This run uses the IHP SG13G2 PDK with a modified .lib file. The gates' delay, capacitance and power values were changed, so the results differ from those of the original IHP SG13G2. The other PDK files (.lef, .gds, wire RC) are unchanged.

--- src/rtl/lpc_target_bridge_pkg.sv ---
// Shared LPC definitions: start codes, SYNC codes, cycle-type fields, target FSM states.
package lpc_target_bridge_pkg;

    localparam logic [3:0] START_IO       = 4'b0000;
    localparam logic [3:0] START_TPM      = 4'b0101;

    localparam logic [3:0] SYNC_READY     = 4'b0000;
    localparam logic [3:0] SYNC_LONG_WAIT = 4'b0110;
    localparam logic [3:0] SYNC_ERROR     = 4'b1010;
    localparam logic [3:0] LAD_IDLE       = 4'hF;

    localparam int unsigned CT_DIR_BIT = 1;
    localparam int unsigned CT_TYPE_HI = 3;
    localparam int unsigned CT_TYPE_LO = 2;

    typedef enum logic [4:0] {
        ST_IDLE    = 5'd0,
        ST_CYCTYPE = 5'd1,
        ST_ADDR0   = 5'd2,
        ST_ADDR1   = 5'd3,
        ST_ADDR2   = 5'd4,
        ST_ADDR3   = 5'd5,
        ST_WDATA0  = 5'd6,
        ST_WDATA1  = 5'd7,
        ST_TAR0    = 5'd8,
        ST_TAR1    = 5'd9,
        ST_SYNC    = 5'd10,
        ST_RDATA0  = 5'd11,
        ST_RDATA1  = 5'd12,
        ST_FTAR0   = 5'd13,
        ST_FTAR1   = 5'd14
    } lpc_state_e;

    typedef enum logic [1:0] {
        SD_READY = 2'd0,
        SD_WAIT  = 2'd1,
        SD_ERROR = 2'd2
    } sync_dec_e;

    function automatic logic addr_match(input logic [15:0] addr,
                                        input logic [15:0] base,
                                        input logic [15:0] mask);
        return (addr & mask) == (base & mask);
    endfunction

endpackage

--- src/rtl/lpc_target_bridge_sync_timer.sv ---
// Wait-state counter and ack latch; decides READY / LONG WAIT / ERROR for each SYNC cycle.
import lpc_target_bridge_pkg::*;

module lpc_sync_timer #(
    parameter int unsigned MAX_WAIT = 32
) (
    input  logic      clk_i,
    input  logic      rst_i,
    input  logic      clear_i,
    input  logic      req_i,
    input  logic      ack_i,
    input  logic      eval_i,
    output sync_dec_e dec_o,
    output logic      ack_take_o
);

    logic [7:0] wait_cnt;
    logic       ack_seen;

    // An ack only counts while the request is visible and the cycle is still owned.
    assign ack_take_o = ack_i & req_i & ~clear_i;

    always_comb begin
        if (ack_seen || ack_take_o) begin
            dec_o = SD_READY;
        end else if (wait_cnt < 8'(MAX_WAIT)) begin
            dec_o = SD_WAIT;
        end else begin
            dec_o = SD_ERROR;
        end
    end

    always_ff @(posedge clk_i or posedge rst_i) begin
        if (rst_i) begin
            wait_cnt <= '0;
            ack_seen <= 1'b0;
        end else if (clear_i) begin
            wait_cnt <= '0;
            ack_seen <= 1'b0;
        end else begin
            if (ack_take_o) begin
                ack_seen <= 1'b1;
            end
            if (eval_i && dec_o == SD_WAIT) begin
                wait_cnt <= wait_cnt + 8'd1;
            end
        end
    end

endmodule

--- src/rtl/lpc_target_bridge.sv ---
// LPC I/O and TPM target: decodes cycles, forwards matches over req/ack, drives SYNC and read data.
import lpc_target_bridge_pkg::*;

module lpc_target_bridge #(
    parameter logic [15:0] IO_BASE  = 16'h0080,
    parameter logic [15:0] IO_MASK  = 16'hFFF0,
    parameter bit          TPM_EN   = 1'b1,
    parameter logic [15:0] TPM_BASE = 16'hD400,
    parameter logic [15:0] TPM_MASK = 16'hF000,
    parameter int unsigned MAX_WAIT = 32
) (
    input  logic        clk_i,
    input  logic        rst_i,
    input  logic        lframe_i,
    input  logic [3:0]  lad_i,
    output logic [3:0]  lad_o,
    output logic        lad_oe_o,
    output logic        req_o,
    output logic        wr_o,
    output logic        tpm_o,
    output logic [15:0] addr_o,
    output logic [7:0]  wdata_o,
    input  logic [7:0]  rdata_i,
    input  logic        ack_i,
    output logic        abort_o,
    output logic        err_o
);

    lpc_state_e  state_q, state_d;
    logic [11:0] addr_sh_q, addr_sh_d;
    logic [3:0]  wlo_q, wlo_d;
    logic [7:0]  rdata_q, rdata_d;
    logic        is_tpm_q, is_tpm_d;
    logic        is_wr_q, is_wr_d;

    logic [3:0]  lad_d;
    logic        oe_d, req_d, wr_d, tpm_d, abort_d, err_d;
    logic [15:0] addr_d;
    logic [7:0]  wdata_d;

    logic [15:0] full_addr;
    logic        addr_hit, start_ok, abort_hit, ack_take;
    sync_dec_e   sync_dec;

    assign full_addr = {addr_sh_q, lad_i};
    assign addr_hit  = is_tpm_q ? (TPM_EN && addr_match(full_addr, TPM_BASE, TPM_MASK))
                                : addr_match(full_addr, IO_BASE, IO_MASK);
    assign start_ok  = (lad_i == START_IO) || (TPM_EN && lad_i == START_TPM);
    assign abort_hit = !lframe_i && state_q != ST_IDLE;

    lpc_sync_timer #(
        .MAX_WAIT (MAX_WAIT)
    ) u_sync_timer (
        .clk_i      (clk_i),
        .rst_i      (rst_i),
        .clear_i    (state_q == ST_IDLE || abort_hit),
        .req_i      (req_o),
        .ack_i      (ack_i),
        .eval_i     (state_q == ST_SYNC),
        .dec_o      (sync_dec),
        .ack_take_o (ack_take)
    );

    always_comb begin
        state_d   = state_q;
        addr_sh_d = addr_sh_q;
        wlo_d     = wlo_q;
        rdata_d   = ack_take ? rdata_i : rdata_q;
        is_tpm_d  = is_tpm_q;
        is_wr_d   = is_wr_q;
        lad_d     = lad_o;
        oe_d      = lad_oe_o;
        req_d     = req_o;
        wr_d      = wr_o;
        tpm_d     = tpm_o;
        addr_d    = addr_o;
        wdata_d   = wdata_o;
        abort_d   = 1'b0;
        err_d     = 1'b0;

        if (abort_hit) begin
            lad_d    = LAD_IDLE;
            oe_d     = 1'b0;
            req_d    = 1'b0;
            abort_d  = req_o | lad_oe_o;
            is_tpm_d = (lad_i == START_TPM);
            state_d  = start_ok ? ST_CYCTYPE : ST_IDLE;
        end else begin
            unique case (state_q)
                ST_IDLE: begin
                    if (!lframe_i && start_ok) begin
                        is_tpm_d = (lad_i == START_TPM);
                        state_d  = ST_CYCTYPE;
                    end
                end
                ST_CYCTYPE: begin
                    if (lad_i[CT_TYPE_HI:CT_TYPE_LO] != 2'b00) begin
                        state_d = ST_IDLE;
                    end else begin
                        is_wr_d = lad_i[CT_DIR_BIT];
                        state_d = ST_ADDR0;
                    end
                end
                ST_ADDR0: begin
                    addr_sh_d = {addr_sh_q[7:0], lad_i};
                    state_d   = ST_ADDR1;
                end
                ST_ADDR1: begin
                    addr_sh_d = {addr_sh_q[7:0], lad_i};
                    state_d   = ST_ADDR2;
                end
                ST_ADDR2: begin
                    addr_sh_d = {addr_sh_q[7:0], lad_i};
                    state_d   = ST_ADDR3;
                end
                ST_ADDR3: begin
                    if (addr_hit) begin
                        addr_d = full_addr;
                        wr_d   = is_wr_q;
                        tpm_d  = is_tpm_q;
                        if (is_wr_q) begin
                            state_d = ST_WDATA0;
                        end else begin
                            req_d   = 1'b1;
                            state_d = ST_TAR0;
                        end
                    end else begin
                        state_d = ST_IDLE;
                    end
                end
                ST_WDATA0: begin
                    wlo_d   = lad_i;
                    state_d = ST_WDATA1;
                end
                ST_WDATA1: begin
                    wdata_d = {lad_i, wlo_q};
                    req_d   = 1'b1;
                    state_d = ST_TAR0;
                end
                ST_TAR0: begin
                    state_d = ST_TAR1;
                end
                // Output drive is registered, so LAD takes 4'hF one cycle before the SYNC code.
                ST_TAR1: begin
                    lad_d   = LAD_IDLE;
                    oe_d    = 1'b1;
                    state_d = ST_SYNC;
                end
                ST_SYNC: begin
                    unique case (sync_dec)
                        SD_READY: begin
                            lad_d   = SYNC_READY;
                            req_d   = 1'b0;
                            state_d = is_wr_q ? ST_FTAR0 : ST_RDATA0;
                        end
                        SD_WAIT: begin
                            lad_d = SYNC_LONG_WAIT;
                        end
                        default: begin
                            lad_d   = SYNC_ERROR;
                            req_d   = 1'b0;
                            err_d   = 1'b1;
                            rdata_d = 8'hFF;
                            state_d = is_wr_q ? ST_FTAR0 : ST_RDATA0;
                        end
                    endcase
                end
                ST_RDATA0: begin
                    lad_d   = rdata_q[3:0];
                    state_d = ST_RDATA1;
                end
                ST_RDATA1: begin
                    lad_d   = rdata_q[7:4];
                    state_d = ST_FTAR0;
                end
                ST_FTAR0: begin
                    lad_d   = LAD_IDLE;
                    oe_d    = 1'b1;
                    state_d = ST_FTAR1;
                end
                ST_FTAR1: begin
                    lad_d   = LAD_IDLE;
                    oe_d    = 1'b0;
                    state_d = ST_IDLE;
                end
                default: begin
                    state_d = ST_IDLE;
                end
            endcase
        end
    end

    always_ff @(posedge clk_i or posedge rst_i) begin
        if (rst_i) begin
            state_q   <= ST_IDLE;
            addr_sh_q <= '0;
            wlo_q     <= '0;
            rdata_q   <= '0;
            is_tpm_q  <= 1'b0;
            is_wr_q   <= 1'b0;
            lad_o     <= LAD_IDLE;
            lad_oe_o  <= 1'b0;
            req_o     <= 1'b0;
            wr_o      <= 1'b0;
            tpm_o     <= 1'b0;
            addr_o    <= '0;
            wdata_o   <= '0;
            abort_o   <= 1'b0;
            err_o     <= 1'b0;
        end else begin
            state_q   <= state_d;
            addr_sh_q <= addr_sh_d;
            wlo_q     <= wlo_d;
            rdata_q   <= rdata_d;
            is_tpm_q  <= is_tpm_d;
            is_wr_q   <= is_wr_d;
            lad_o     <= lad_d;
            lad_oe_o  <= oe_d;
            req_o     <= req_d;
            wr_o      <= wr_d;
            tpm_o     <= tpm_d;
            addr_o    <= addr_d;
            wdata_o   <= wdata_d;
            abort_o   <= abort_d;
            err_o     <= err_d;
        end
    end

endmodule

--- config.mk ---
export PLATFORM = ihp-sg13g2
export DESIGN_NAME = lpc_target_bridge
export DESIGN_NICKNAME = d
export VERILOG_FILES = /design/src/rtl/lpc_target_bridge_pkg.sv /design/src/rtl/lpc_target_bridge_sync_timer.sv /design/src/rtl/lpc_target_bridge.sv
export SDC_FILE = /design/constraint.sdc
export NUM_CORES = 1
export LEC_CHECK = 0
export ABC_AREA = 1
export BUFFER_PORTS_ARGS = -buffer_cell sg13g2_buf_2
export CAP_MARGIN = 20
export CORE_AREA = 24 24 167 170
export DETAILED_ROUTE_END_ITERATION = 6
export DIE_AREA = 0 0 191 194
export HOLD_SLACK_MARGIN = 0.1
export LIB_FILES = /design/modified/sg13g2_stdcell_typ_1p20V_25C.lib
export PLACE_DENSITY = 0.53
export REMOVE_ABC_BUFFERS = 1
export SYNTH_ARGS = -nofsm -noshare
export SYNTH_HDL_FRONTEND = slang
export SYNTH_SLANG_ARGS = --single-unit
--- constraint.sdc ---
create_clock -name clk_i -period 2.9 [get_ports clk_i]
set_input_delay 0.29 -clock clk_i [delete_from_list [all_inputs] [get_ports clk_i]]
set_output_delay 0.29 -clock clk_i [all_outputs]
set_load 0.1 [all_outputs]
--- ihp-sg13g2_excerpts/config.mk ---
# From ihp-sg13g2/config.mk (excerpt)
# The design's config.mk overrides what is set with ?=.
export DONT_USE_CELLS += \
sg13g2_lgcp_1 \
sg13g2_sighold \
sg13g2_slgcp_1 \
sg13g2_dfrbp_2
export CORE_MARGIN ?= 17.5
export PLACE_DENSITY ?= 0.65
export MIN_ROUTING_LAYER    ?= Metal2
export MAX_ROUTING_LAYER    ?= Metal5
--- ihp-sg13g2_excerpts/tech.lef ---
# From ihp-sg13g2/lef/sg13g2_tech.lef (excerpt)
LAYER Metal1
  TYPE ROUTING ;
  DIRECTION HORIZONTAL ;
  PITCH 0.42 ;
  WIDTH 0.16 ;
END Metal1
LAYER Metal2
  TYPE ROUTING ;
  DIRECTION VERTICAL ;
  PITCH 0.48 ;
  WIDTH 0.20 ;
END Metal2
LAYER Metal3
  TYPE ROUTING ;
  DIRECTION HORIZONTAL ;
  PITCH 0.42 ;
  WIDTH 0.20 ;
END Metal3
LAYER Metal4
  TYPE ROUTING ;
  DIRECTION VERTICAL ;
  PITCH 0.48 ;
  WIDTH 0.20 ;
END Metal4
LAYER Metal5
  TYPE ROUTING ;
  DIRECTION HORIZONTAL ;
  PITCH 0.42 ;
  WIDTH 0.20 ;
END Metal5
# From ihp-sg13g2/lef/sg13g2_stdcell.lef (excerpt)
SITE CoreSite
  CLASS CORE ;
  SIZE 0.48 BY 3.78 ;
END CoreSite
--- ihp-sg13g2_excerpts/setRC.tcl ---
# From ihp-sg13g2/setRC.tcl (excerpt)
# kohm/um and pF/um, for estimates until the routed wires are extracted.
set_layer_rc -layer Metal2 -resistance 2.53519E-03 -capacitance 1.69121E-04
set_layer_rc -layer Metal3 -resistance 1.54329E-03 -capacitance 1.82832E-04
set_layer_rc -layer Metal4 -resistance 6.31424E-04 -capacitance 1.66454E-04
set_layer_rc -layer Metal5 -resistance 6.84051E-04 -capacitance 8.57431E-05
set_wire_rc -signal -resistance 2.07259E-03 -capacitance 1.73072E-04
set_wire_rc -clock -resistance 2.48603E-03 -capacitance 1.44812E-04
--- ihp-sg13g2_excerpts/modified/cells.lib ---
/* Modified .lib (not the original IHP SG13G2 values) */
/* Excerpt of the modified library that the flow read. Cells: for some kinds of gate, the type with
   the most total area after synthesis (run 1). It also covers part of the worst setup path after
   synthesis (run 1). Delay tables are given for some arcs of that path, cut to the rows and columns
   near its slews and loads. Where several tables fit an arc's edges, the slowest sets its delay;
   tables that set no delay on this path are left out. Further tables are examples, with their first
   few index points only. Other cells, attributes and tables are omitted. */
/* /design/modified/sg13g2_stdcell_typ_1p20V_25C.lib (modified) */
library (sg13g2_stdcell_typ_1p20V_25C) {
  delay_model : table_lookup;
  capacitive_load_unit (1,pf);
  leakage_power_unit : "1pW";
  time_unit : "1ns";
  voltage_unit : "1V";
  nom_voltage : 1.2;
  power_lut_template (POWER_7x7ds1) {
    variable_1 : input_transition_time;
    variable_2 : total_output_net_capacitance;
  }
  lu_table_template (TIMING_DELAY_7x7ds1) {
    variable_1 : input_net_transition;
    variable_2 : total_output_net_capacitance;
  }
  power_lut_template (passive_POWER_7x1ds1) {
    variable_1 : input_transition_time;
  }
  cell (sg13g2_a21oi_1) {
    area : 9.072;
    cell_leakage_power : 190.032;
    pin (Y) {
      direction : "output";
      function : "!((A1*A2)+B1)";
      max_capacitance : 0.3;
      timing () {
        related_pin : "B1";
        timing_sense : negative_unate;
        timing_type : combinational;
        when : "(A1 * !A2)";
        cell_fall (TIMING_DELAY_7x7ds1) {
          index_1 ("0.0186, 0.0966");
          index_2 ("0.001, 0.0234");
          values ( \
            "0.0247098, 0.0825319", \
            "0.0488938, 0.133781" \
          );
        }
      }
    }
    pin (A1) {
      direction : "input";
      capacitance : 0.0029235;
    }
    pin (A2) {
      direction : "input";
      capacitance : 0.00295801;
    }
    pin (B1) {
      direction : "input";
      capacitance : 0.00279194;
    }
  }
  cell (sg13g2_and4_1) {
    area : 14.5152;
    cell_leakage_power : 252.169;
    pin (X) {
      direction : "output";
      function : "(A*B*C*D)";
      max_capacitance : 0.3;
      timing () {
        related_pin : "A";
        timing_sense : positive_unate;
        timing_type : combinational;
        cell_rise (TIMING_DELAY_7x7ds1) {
          index_1 ("0.0186, 0.0966");
          index_2 ("0.001, 0.0234");
          values ( \
            "0.131988, 0.228114", \
            "0.166878, 0.263799" \
          );
        }
      }
    }
    pin (A) {
      direction : "input";
      capacitance : 0.00274893;
    }
    pin (B) {
      direction : "input";
      capacitance : 0.00289512;
    }
    pin (C) {
      direction : "input";
      capacitance : 0.00288978;
    }
    pin (D) {
      direction : "input";
      capacitance : 0.00289901;
    }
  }
  cell (sg13g2_buf_1) {
    area : 7.2576;
    cell_leakage_power : 103.698;
    pin (X) {
      direction : "output";
      function : "A";
      max_capacitance : 0.3;
      timing () {
        related_pin : "A";
        timing_sense : positive_unate;
        timing_type : combinational;
        cell_rise (TIMING_DELAY_7x7ds1) {
          index_1 ("0.0186, 0.0966, 0.174");
          index_2 ("0.001, 0.0234, 0.039");
          values ( \
            "0.0337966, 0.0784142, 0.108046", \
            "0.0564225, 0.101475, 0.131155", \
            "0.0705758, 0.11613, 0.145753" \
          );
        }
      }
    }
    pin (A) {
      direction : "input";
      capacitance : 0.00278397;
    }
  }
  cell (sg13g2_dfrbpq_1) {
    area : 48.9888;
    cell_leakage_power : 449.254;
    pin (Q) {
      direction : "output";
      function : "IQ";
      max_capacitance : 0.3;
      timing () {
        related_pin : "CLK";
        timing_sense : non_unate;
        timing_type : rising_edge;
        cell_rise (TIMING_DELAY_7x7ds1) {
          index_1 ("0.0186, 0.0966, 0.174");
          index_2 ("0.001, 0.0234, 0.039, 0.0648");
          values ( \
            "0.154749, 0.21934, 0.262223, 0.333375", \
            "0.191944, 0.257105, 0.300103, 0.3709", \
            "0.217356, 0.282398, 0.325384, 0.39617" \
          );
        }
      }
    }
    pin (CLK) {
      direction : "input";
      capacitance : 0.00271429;
      internal_power () {
        rise_power (passive_POWER_7x1ds1) {
          index_1 ("0.0186, 0.0966, 0.174");
          values ( \
            "0.0149132, 0.0143917, 0.0144273" \
          );
        }
      }
    }
    pin (D) {
      direction : "input";
      capacitance : 0.00139123;
    }
    pin (RESET_B) {
      direction : "input";
      capacitance : 0.00498493;
    }
    ff (IQ,IQN) {
      clear : "RESET_B'";
      clocked_on : "CLK";
      next_state : "D";
    }
  }
  cell (sg13g2_inv_1) {
    area : 5.4432;
    cell_leakage_power : 61.7431;
    pin (Y) {
      direction : "output";
      function : "!(A)";
      max_capacitance : 0.3;
      timing () {
        related_pin : "A";
        timing_sense : negative_unate;
        timing_type : combinational;
        cell_rise (TIMING_DELAY_7x7ds1) {
          index_1 ("0.0186, 0.0966, 0.174");
          index_2 ("0.001, 0.0234, 0.039");
          values ( \
            "0.0178913, 0.0738603, 0.111479", \
            "0.0346551, 0.11082, 0.149938", \
            "0.0430296, 0.140096, 0.183776" \
          );
        }
      }
    }
    pin (A) {
      direction : "input";
      capacitance : 0.00301082;
    }
  }
  cell (sg13g2_mux2_1) {
    area : 18.144;
    cell_leakage_power : 206.925;
    pin (X) {
      direction : "output";
      function : "(!S*A0)+(S*A1)";
      max_capacitance : 0.3;
      timing () {
        related_pin : "A0";
        timing_sense : positive_unate;
        timing_type : combinational;
        cell_rise (TIMING_DELAY_7x7ds1) {
          index_1 ("0.0186, 0.0966, 0.174");
          index_2 ("0.001, 0.0234, 0.039");
          values ( \
            "0.0536561, 0.101618, 0.131766", \
            "0.0777754, 0.125964, 0.156177", \
            "0.0941884, 0.142983, 0.173293" \
          );
        }
      }
    }
    pin (A0) {
      direction : "input";
      capacitance : 0.00316983;
    }
    pin (A1) {
      direction : "input";
      capacitance : 0.00328846;
    }
    pin (S) {
      direction : "input";
      capacitance : 0.00575735;
    }
  }
  cell (sg13g2_nand2_1) {
    area : 7.2576;
    cell_leakage_power : 96.6823;
    pin (Y) {
      direction : "output";
      function : "!(A*B)";
      max_capacitance : 0.3;
      timing () {
        related_pin : "A";
        timing_sense : negative_unate;
        timing_type : combinational;
        cell_fall (TIMING_DELAY_7x7ds1) {
          index_1 ("0.0966, 0.174, 0.3294");
          index_2 ("0.001, 0.0234");
          values ( \
            "0.0677519, 0.211967", \
            "0.0841891, 0.257533", \
            "0.106668, 0.329158" \
          );
        }
      }
      internal_power () {
        related_pin : "B";
        rise_power (POWER_7x7ds1) {
          index_1 ("0.0186, 0.0966");
          index_2 ("0.001, 0.0234, 0.039");
          values ( \
            "0.00337594, 0.00363128, 0.00358857", \
            "0.00311193, 0.00339569, 0.00340468" \
          );
        }
      }
    }
    pin (A) {
      direction : "input";
      capacitance : 0.0034054;
    }
    pin (B) {
      direction : "input";
      capacitance : 0.00351418;
    }
  }
  cell (sg13g2_nor2_1) {
    area : 7.2576;
    cell_leakage_power : 111.947;
    pin (Y) {
      direction : "output";
      function : "!(A+B)";
      max_capacitance : 0.3;
    }
    pin (A) {
      direction : "input";
      capacitance : 0.00319271;
    }
    pin (B) {
      direction : "input";
      capacitance : 0.00306501;
    }
  }
  cell (sg13g2_nor3_2) {
    area : 16.3296;
    pin (Y) {
      direction : "output";
      function : "!(A+B+C)";
      max_capacitance : 0.6;
      timing () {
        related_pin : "C";
        timing_sense : negative_unate;
        timing_type : combinational;
        cell_rise (TIMING_DELAY_7x7ds1) {
          index_1 ("0.0966, 0.174, 0.3294");
          index_2 ("0.001, 0.0468");
          values ( \
            "0.0882998, 0.359206", \
            "0.106415, 0.398079", \
            "0.131303, 0.473466" \
          );
        }
      }
    }
    pin (A) {
      direction : "input";
      capacitance : 0.00604767;
    }
    pin (B) {
      direction : "input";
      capacitance : 0.00603939;
    }
    pin (C) {
      direction : "input";
      capacitance : 0.00585044;
    }
  }
  cell (sg13g2_o21ai_1) {
    area : 9.072;
    cell_leakage_power : 131.706;
    pin (Y) {
      direction : "output";
      function : "!((A1+A2)*B1)";
      max_capacitance : 0.3;
      timing () {
        related_pin : "A2";
        timing_sense : negative_unate;
        timing_type : combinational;
        cell_rise (TIMING_DELAY_7x7ds1) {
          index_1 ("0.0966, 0.174");
          index_2 ("0.001, 0.0234, 0.039");
          values ( \
            "0.0738338, 0.211673, 0.302161", \
            "0.0911753, 0.240908, 0.331764" \
          );
        }
      }
      internal_power () {
        related_pin : "B1";
        rise_power (POWER_7x7ds1) {
          index_1 ("0.0186, 0.0966, 0.174");
          index_2 ("0.001, 0.0234");
          values ( \
            "0.00315884, 0.00411675", \
            "0.00287277, 0.00367651", \
            "0.00314934, 0.00340669" \
          );
        }
      }
    }
    pin (A1) {
      direction : "input";
      capacitance : 0.00300068;
    }
    pin (A2) {
      direction : "input";
      capacitance : 0.00297313;
    }
    pin (B1) {
      direction : "input";
      capacitance : 0.00285657;
    }
  }
  cell (sg13g2_xor2_1) {
    area : 14.5152;
    cell_leakage_power : 231.021;
    pin (X) {
      direction : "output";
      function : "(A^B)";
      max_capacitance : 0.3;
      timing () {
        related_pin : "A";
        timing_sense : non_unate;
        timing_type : combinational;
        cell_rise (TIMING_DELAY_7x7ds1) {
          index_1 ("0.0186, 0.0966");
          index_2 ("0.001, 0.0234, 0.039");
          values ( \
            "0.0522663, 0.169694, 0.250119", \
            "0.0777322, 0.199153, 0.27984" \
          );
        }
      }
    }
    pin (A) {
      direction : "input";
      capacitance : 0.00494093;
    }
    pin (B) {
      direction : "input";
      capacitance : 0.00441662;
    }
  }
}
The following results are with the modified .lib, not the original.
## Cells and area after synthesis (run 1), for the excerpt's cell types

Instances and area:

| cell | count | area of all instances (um^2) |
|---|---|---|
| dfrbpq_1 | 73 | 3576.2 |
| nand2_1 | 86 | 624.2 |
| o21ai_1 | 64 | 580.6 |
| inv_1 | 49 | 266.7 |
| nor2_1 | 22 | 159.7 |
| mux2_1 | 5 | 90.7 |
| a21oi_1 | 8 | 72.6 |
| nor3_2 | 3 | 49.0 |
| buf_1 | 6 | 43.5 |
| and4_1 | 1 | 14.5 |
| xor2_1 | 1 | 14.5 |
| other types (16) | 49 | 502.5 |
| all cells | 367 | 5994.7 |

## Cell delays on the worst setup path before layout (run 1)

OpenSTA, ideal clock, no wires.

- Path type: register -> register
- Launch clock arrival: 0.0000 ns

Arc by arc:

| cell | pins | edges | slew at the input (ns) | fanout | load capacitance (pF) | cell delay (ns) | arrival at the output (ns) |
|---|---|---|---|---|---|---|---|
| dfrbpq_1 | CLK->Q | rise->rise | 0.0000 | 9 | 0.0303 | 0.2294 | 0.2294 |
| nand3_1 | B->Y | rise->fall | 0.1296 | 6 | 0.0206 | 0.2791 | 0.5085 |
| nor3_2 | C->Y | fall->rise | 0.2499 | 2 | 0.0066 | 0.1573 | 0.6658 |
| o21ai_1 | B1->Y | rise->fall | 0.1405 | 4 | 0.0176 | 0.1273 | 0.7931 |
| nor2b_2 | A->Y | fall->rise | 0.1075 | 6 | 0.0234 | 0.1627 | 0.9558 |
| nand2_1 | A->Y | rise->fall | 0.1567 | 3 | 0.0091 | 0.1406 | 1.0964 |
| o21ai_1 | A2->Y | fall->rise | 0.1095 | 1 | 0.0029 | 0.0883 | 1.1848 |
| a21oi_1 | B1->Y | rise->fall | 0.0658 | 1 | 0.0014 | 0.0407 | 1.2255 |

- Arrival: 1.2255 ns
- Required time: 2.7762 ns
- Setup slack: 1.5508 ns

The following results are with the modified .lib, not the original.
==> results of run 1 <==
==> final cells by class <==
cell class	count	area, um2
Inverter	51	285
Fill cell	1279	12600
Multi-Input combinational cell	234	2060
Timing Repair Buffer	75	633
Sequential cell	73	3580
Clock buffer	24	800
==> flip-flops by register name (all words and copies together), names as in the netlist, 4 cells and up <==
register               count
rdata_q                    8
lad_o                      4
wdata_o                    8
state_q                    4
addr_sh_q                 12
addr_o                    16
u_sync_timer.wait_cnt      8
wlo_q                      4
==> layer usage <==
layer	share of wire	up-vias	wire, um
Metal5	0	-	0
Metal4	0.0025	0	29
Metal3	0.49	12	5610
Metal2	0.51	1200	5780
Metal1	-	1433	-
==> cell families (layout without fill, tap and decap cells) <==
logic type	Yosys count	count (layout)
buffers and inverters	60	150
AOI/OAI and AO/OA	77	77
muxes	5	5
and+or+nand+nor	151	151
DFF	73	73
xor gates and xnor gates	1	1
==> layout by cell type, fill, tap and decap left out, drive strengths merged <==
| cell type | n |
|---|---|
| nor4 | 1 |
| nor2b | 5 |
| nand2b | 1 |
| nor2 | 22 |
| nand4 | 3 |
| nand3b | 8 |
| nand3 | 11 |
| o21ai | 64 |
| xor2 | 1 |
| dfrbpq | 73 |
| nand2 | 87 |
| inv | 51 |
| buf | 99 |
| nor3 | 11 |
| mux2 | 5 |
| and4 | 1 |
| a221oi | 1 |
| a21oi | 9 |
| a22oi | 3 |
| and2 | 1 |
==> critical path, stage by stage (launching register included) <==
cell and delay [ns]:
dfrbpq_1 0.17, buf_1 0.09, inv_1 0.10, nand2_1 0.14
nor3_1 0.27, inv_1 0.09, nor2_1 0.31, inv_2 0.15
buf_1 0.12, buf_1 0.10, nand2_1 0.06, o21ai_1 0.04
==> power groups by stage <==
stage               clock, W  combinational (W)  sequential (W)
global placement           0           0.000531         0.00226
floorplan                  0           0.000303         0.00234
CTS                  0.00180           0.000540         0.00226
global route         0.00184           0.000585         0.00227
detailed placement         0           0.000537         0.00226
finish               0.00178           0.000535         0.00225
==> worst max path at each step <==
stage,start,endpoint,slack (ns),cells past startpoint
2_1_floorplan,rst_i,abort_o,1.32,1
3_3_place_gp,state_q[1],addr_o[11],1.18,11
3_5_place_dp,state_q[1],addr_o[5],1.15,11
4_1_cts,state_q[1],addr_o[5],1.15,11
5_1_grt,state_q[1],addr_o[2],0.98,11
6_report,state_q[1],addr_o[5],1.13,11
==> through the flow <==
step / hold slack (ns) / setup WS [ns] / area [um2] / cells / total power (W)
global route: 0.278 / 0.982 / 7360 / 457 / 0.00470
finish: 0.280 / 1.13 / 7360 / 457 / 0.00457
CTS: 0.274 / 1.15 / 7360 / 457 / 0.00459
floorplan: 0.266 / 1.32 / 5920 / 358 / 0.00264
detailed placement: 0.277 / 1.15 / 6560 / 433 / 0.00280
global placement: 0.272 / 1.18 / 6560 / 433 / 0.00280
==> results by group, run 1 <==
Global route
  • Gr ovfl total: 0
  • Largest net degree at the start of global routing: 17
  • Initial antenna violation count: 0
  • Metal4 track demand over resource: 0
  • Metal3 usage: 0.0776
  • Number of global-route vias before repair: 2853
  • GR Util All Layers: 0.0432
  • Routing usage on Metal2: 0.0970
  • GR peak layer: Metal2
  • First-pass GRT wire length: 18100 um

Final layout
  • P&R area growth vs syn: 22.7%
  • Core Util, Final: 0.369
  • Ant. Diodes: 0
  • Share of cells above drive strength 1: 0.162
  • # nets final: 468

Timing
  • Min cycle time layout: 1.77 ns
  • Setup TNS: 0 ns
  • Share of the clock period used by the worst path: 0.609
  • Final hold vios: 0
  • Max-fanout violation count: 1
  • Slew Limit Headroom: 0.791
  • Fmax achieved: 567 MHz
  • Slew Viols, Final: 0
  • Final Setup Violations: 0
  • Worst-margin pin slew: 0.523 ns
  • Fin Clk Skew: 0.00646 ns
  • Unrepaired setup endpoints after global routing: no

Clock tree
  • Post-CTS setup buffers: 0
  • Latest clock arrival within the worst-skew pair: 0.21 ns
  • CTS clk-pin slew, worst paths: 0.02 ns
  • Total CTS buffers: 17
  • Maximum clock insertion buffer count: 2
  • CTS Hold Bufs: 0
  • Clock root cell: buf_8
  • CTS tree: done
  • Clock sink count: 73
  • H-tree depth: 4
  • Post-CTS resize count: 0

Logic synthesis
  • Most instantiated library cell after synthesis: nand2_1
  • Post-Syn Area: 5990 um2
  • Compound-gate portion of the synthesized area: 0.119
  • List of most frequent post-synthesis cells: nand2_1 (86), dfrbpq_1 (73), o21ai_1 (64), inv_1 (49), nor2_1 (22)
  • Share of the synthesized area in the top cell type: 0.597
  • Cell taking the most area after synthesis: dfrbpq_1
  • Warning count from the yosys run: 1
  • Largest family of logic cells by synthesized area: simple AND/OR/NAND/NOR gates
  • Seq/Total Area, Yosys: 0.597
  • Post-synth cell types: 27
  • Post-Syn Instances: 367
  • Area share of xor/xnor cells in the synthesized design: 0.00242
  • Main area contributors after synthesis: dfrbpq_1 (60%), nand2_1 (10%), o21ai_1 (9.7%)
  • Synth Flop Type: dfrbpq_1
  • Post-synthesis simple-gate area fraction: 0.207
  • Synthesized flop and latch total: 73
  • Mapped Avg Cell Area: 16.3 um2
  • Post-synthesis mux area share: 0.0151

Min path
  • Hold path start: wdata_o[0]
  • Depth of the worst hold-timing path: 1
  • Hold endpoint: wdata_o[0]
  • Min-Delay Path Class: reg -> reg

Critical path
  • Reg-to-Reg End: addr_o[5]
  • Crit Path Category: reg -> reg
  • CP endpoint kind: register
  • Worst r2r src: state_q[1]
  • Arr. time, crit path: 1.85 ns
  • R2R depth: 11
  • Critical path data required time: 2.98 ns
  • Crit-path max FO: 8
  • R2r setup slk: 1.13 ns
  • CP startpoint kind: register

Placed design
  • Routability cong.: 0.512
  • DP Wirelength: 8890 um
  • IO Port Bufs: 49

Job
  • Max-cap viol count: 0

Die
  • I/O Pins: 50
  • Die height: 194 um
  • Total Die Area: 37100 um2
  • Initial Util: 0.301
  • Row cnt: 37
  • Die Span X: 191 um
  • Tap Cells: 0
  • CORE AREA: 19900 um2

Power
  • Internal Pwr Total: 0.00379 W
  • Sw frac: 0.170
  • PD cells: 621 nW/um2
  • Sequential Power Share: 0.493
  • Gate power share: 0.117
  • Clock Power Share: 0.390
  • P_sw: 0.000777 W
  • P_leak: 730 nW
  • Peak supply drop: 10.4 mV

Status
  • Outcome: complete, but fails checks
  • Failing checks: max-fanout violations

Route
  • DRC Markers: 0
  • Via density per instance: 5.79
  • Antenna-violating nets left: 0
  • DRT iter0 DRCs: 93
  • Post-Route WL: 11400 um
  • Drt wl/cell: 25.0 um
  • Via Count: 2645
  • TritonRoute pass-1 iters: 4
(Power assumes the default switching activity.)
==> run 2, diff against run 1 <==
==> constraint.sdc (replaced) <==
create_clock -name clk_i -period 1.81 [get_ports clk_i]
set_input_delay 0.181 -clock clk_i [delete_from_list [all_inputs] [get_ports clk_i]]
set_output_delay 0.181 -clock clk_i [all_outputs]
set_load 0.1 [all_outputs]
The following results are with the modified .lib, not the original.
==> run 2 against run 1 <==
Compared with the run above: the run still ends with max-fanout violations unresolved; highest routed layer unchanged; combinational power is 60% higher; clock skew is essentially flat; largest cell class unchanged; wire length rose by 2.0%; critical endpoint is now lad_o[2].
==> results by group, run 2 (synthesis gave the netlist of run 1 again) <==
Final layout
  • Footprint of the multi-input gates: 2060 um2
  • Commonest non-fill, non-tap cells in the layout: nand2_1 (86), dfrbpq_1 (73), o21ai_1 (64), buf_2 (50), inv_1 (49)
  • Most common cell after layout, fill and taps aside: nand2_1
  • Register area: 3580 um2
  • Ant. Diodes: 0
  • Biggest register: addr_o
  • Biggest regs: addr_o: 16 flops, addr_sh_q: 12 flops
  • P&R area growth vs syn: 23.2%
  • Max FFs per register: 16
  • Fillers: 1284
  • Share of cells above drive strength 1: 0.163
  • # nets final: 472
  • Post-route insts no fill: 461

Timing
  • Fin Clk Skew: 0.00674 ns
  • Fmax achieved: 632 MHz
  • Slew Viols, Final: 0
  • Share of the clock period used by the worst path: 0.874
  • Post-route setup slack: 0.228 ns
  • Final hold vios: 0
  • Max-fanout violation count: 1
  • Hold Slack: 0.168 ns
  • Worst-margin pin slew: 0.376 ns
  • Setup TNS: 0 ns
  • Final Setup Violations: 0
  • Min cycle time layout: 1.58 ns
  • Unrepaired setup endpoints after global routing: no
  • Slew Limit Headroom: 0.850

Global route
  • Largest net degree at the start of global routing: 17
  • GR peak layer: Metal2
  • Gr ovfl total: 0
  • First-pass GRT wire length: 18500 um
  • GR Util All Layers: 0.0445
  • Metal3 usage: 0.0761
  • Number of global-route vias before repair: 2914
  • Initial antenna violation count: 0
  • Metal4 track demand over resource: 0
  • Routing usage on Metal2: 0.105

Power
  • Internal Pwr Total: 0.00607 W
  • Peak supply drop: 12.9 mV
  • P_leak: 729 nW
  • Clock Power Share: 0.389
  • Sequential Power Share: 0.493
  • Gate power share: 0.117
  • Sw frac: 0.170
  • PD cells: 990 nW/um2
  • P_sw: 0.00124 W

Critical path
  • Beginning of the critical path: state_q[1]
  • Worst r2r src: state_q[1]
  • Crit-path max FO: 8
  • Reg-to-Reg End: lad_o[2]
  • R2R depth: 8
  • CP endpoint kind: register
  • Worst path slowest cell: nor3_2
  • R2r setup slk: 0.23 ns
  • Critical path data required time: 1.88 ns
  • Most frequent CP cell: nand2_1
  • CP Cell Sequence: buf_1 -> nor2_1 -> nand2_1 -> nand2_1 -> inv_1 -> nor3_2 -> nand2_1 -> o21ai_1
  • CP startpoint kind: register
  • Largest stage delay, worst path: 0.21 ns
  • Setup crit end: lad_o[2]
  • Arr. time, crit path: 1.66 ns
  • Crit Path Category: reg -> reg

Die
  • I/O Pins: 50
  • Initial Util: 0.301
  • Die Span X: 191 um
  • Die height: 194 um
  • CORE AREA: 19900 um2
  • Row cnt: 37
  • Tap Cells: 0
  • Total Die Area: 37100 um2

Route
  • Via density per instance: 5.84
  • DRT iter0 DRCs: 114
  • DRC Markers: 0
  • Antenna-violating nets left: 0
  • Post-Route WL: 11600 um
  • TritonRoute pass-1 iters: 4
  • Via Count: 2693
  • Drt wl/cell: 25.3 um

Status
  • Outcome: complete, but fails checks
  • Failing checks: max-fanout violations

Placed design
  • IO Port Bufs: 49
  • Post-Place Setup Slack: 0.259 ns
  • DP Wirelength: 9020 um
  • Placed cell count: 437
  • Routability cong.: 0.511

Clock tree
  • Total CTS buffers: 17
  • CTS clk-pin slew, worst paths: 0.02 ns
  • H-tree depth: 4
  • CTS tree: done
  • Maximum clock insertion buffer count: 2
  • Post-CTS resize count: 0
  • Post-CTS setup buffers: 0
  • Latest clock arrival within the worst-skew pair: 0.21 ns
  • Clock sink count: 73
  • Clock root cell: buf_8
  • CTS Hold Bufs: 0

Min path
  • Min-Delay Path Class: in -> reg

Job
  • Max-cap viol count: 0
==> run 2: changes by cell type in the layout (fill, tap and decap cells not counted), sizes merged <==
cell	change
buf	+4
==> run 2: layer usage <==
layer	vias to the layer above	wire length (um)
Metal4	0	186
Metal1	1440	-
Metal5	-	0
Metal2	1219	5860
Metal3	34	5600
==> run 2: cell type report <==
cell class              instances  share of cell area
clock buffers                  24               0.108
inverters                      51              0.0386
multi-input cells             234               0.279
flip-flops and latches         73               0.484
repair buffers                 79              0.0899
==> run 2: stage by stage <==
stage / instance area [um2] / utilization / total power, W
global placement: 6590 / 0.330 / 0.00448
finish: 7390 / 0.371 / 0.00731
floorplan: 5920 / - / 0.00424
global route: 7390 / 0.371 / 0.00754
detailed placement: 6590 / 0.330 / 0.00448
CTS: 7390 / 0.371 / 0.00736
==> run 2: power groups by stage <==
stage                     clock, W  combinational, W  sequential, W
after floorplan                  0          0.000485        0.00375
after global placement           0          0.000853        0.00363
after detailed placement         0          0.000857        0.00363
after CTS                  0.00288          0.000863        0.00361
after global routing       0.00296          0.000936        0.00364
final                      0.00285          0.000858        0.00361
==> run 2: worst min path at each step <==
stage	start	endpoint	slack (ns)	cells past startpoint
floorplan	wlo_q[0]	wdata_o[0]	0.27	1
global placement	addr_o[13]	addr_o[13]	0.27	2
detailed placement	wdata_o[3]	wdata_o[3]	0.28	1
CTS	lad_i[0]	is_tpm_q	0.16	3
global route	lad_i[0]	is_tpm_q	0.15	3
finish	lad_i[0]	is_tpm_q	0.17	3
==> run 2: critical path, delay by kind of cell (launching register included) <==
kind	cells	cell delay (ns)
AO/OA/AOI/OAI	1	0.10
buffers and inverters	2	0.26
flip-flops	1	0.17
AND/OR/NAND/NOR	5	0.93
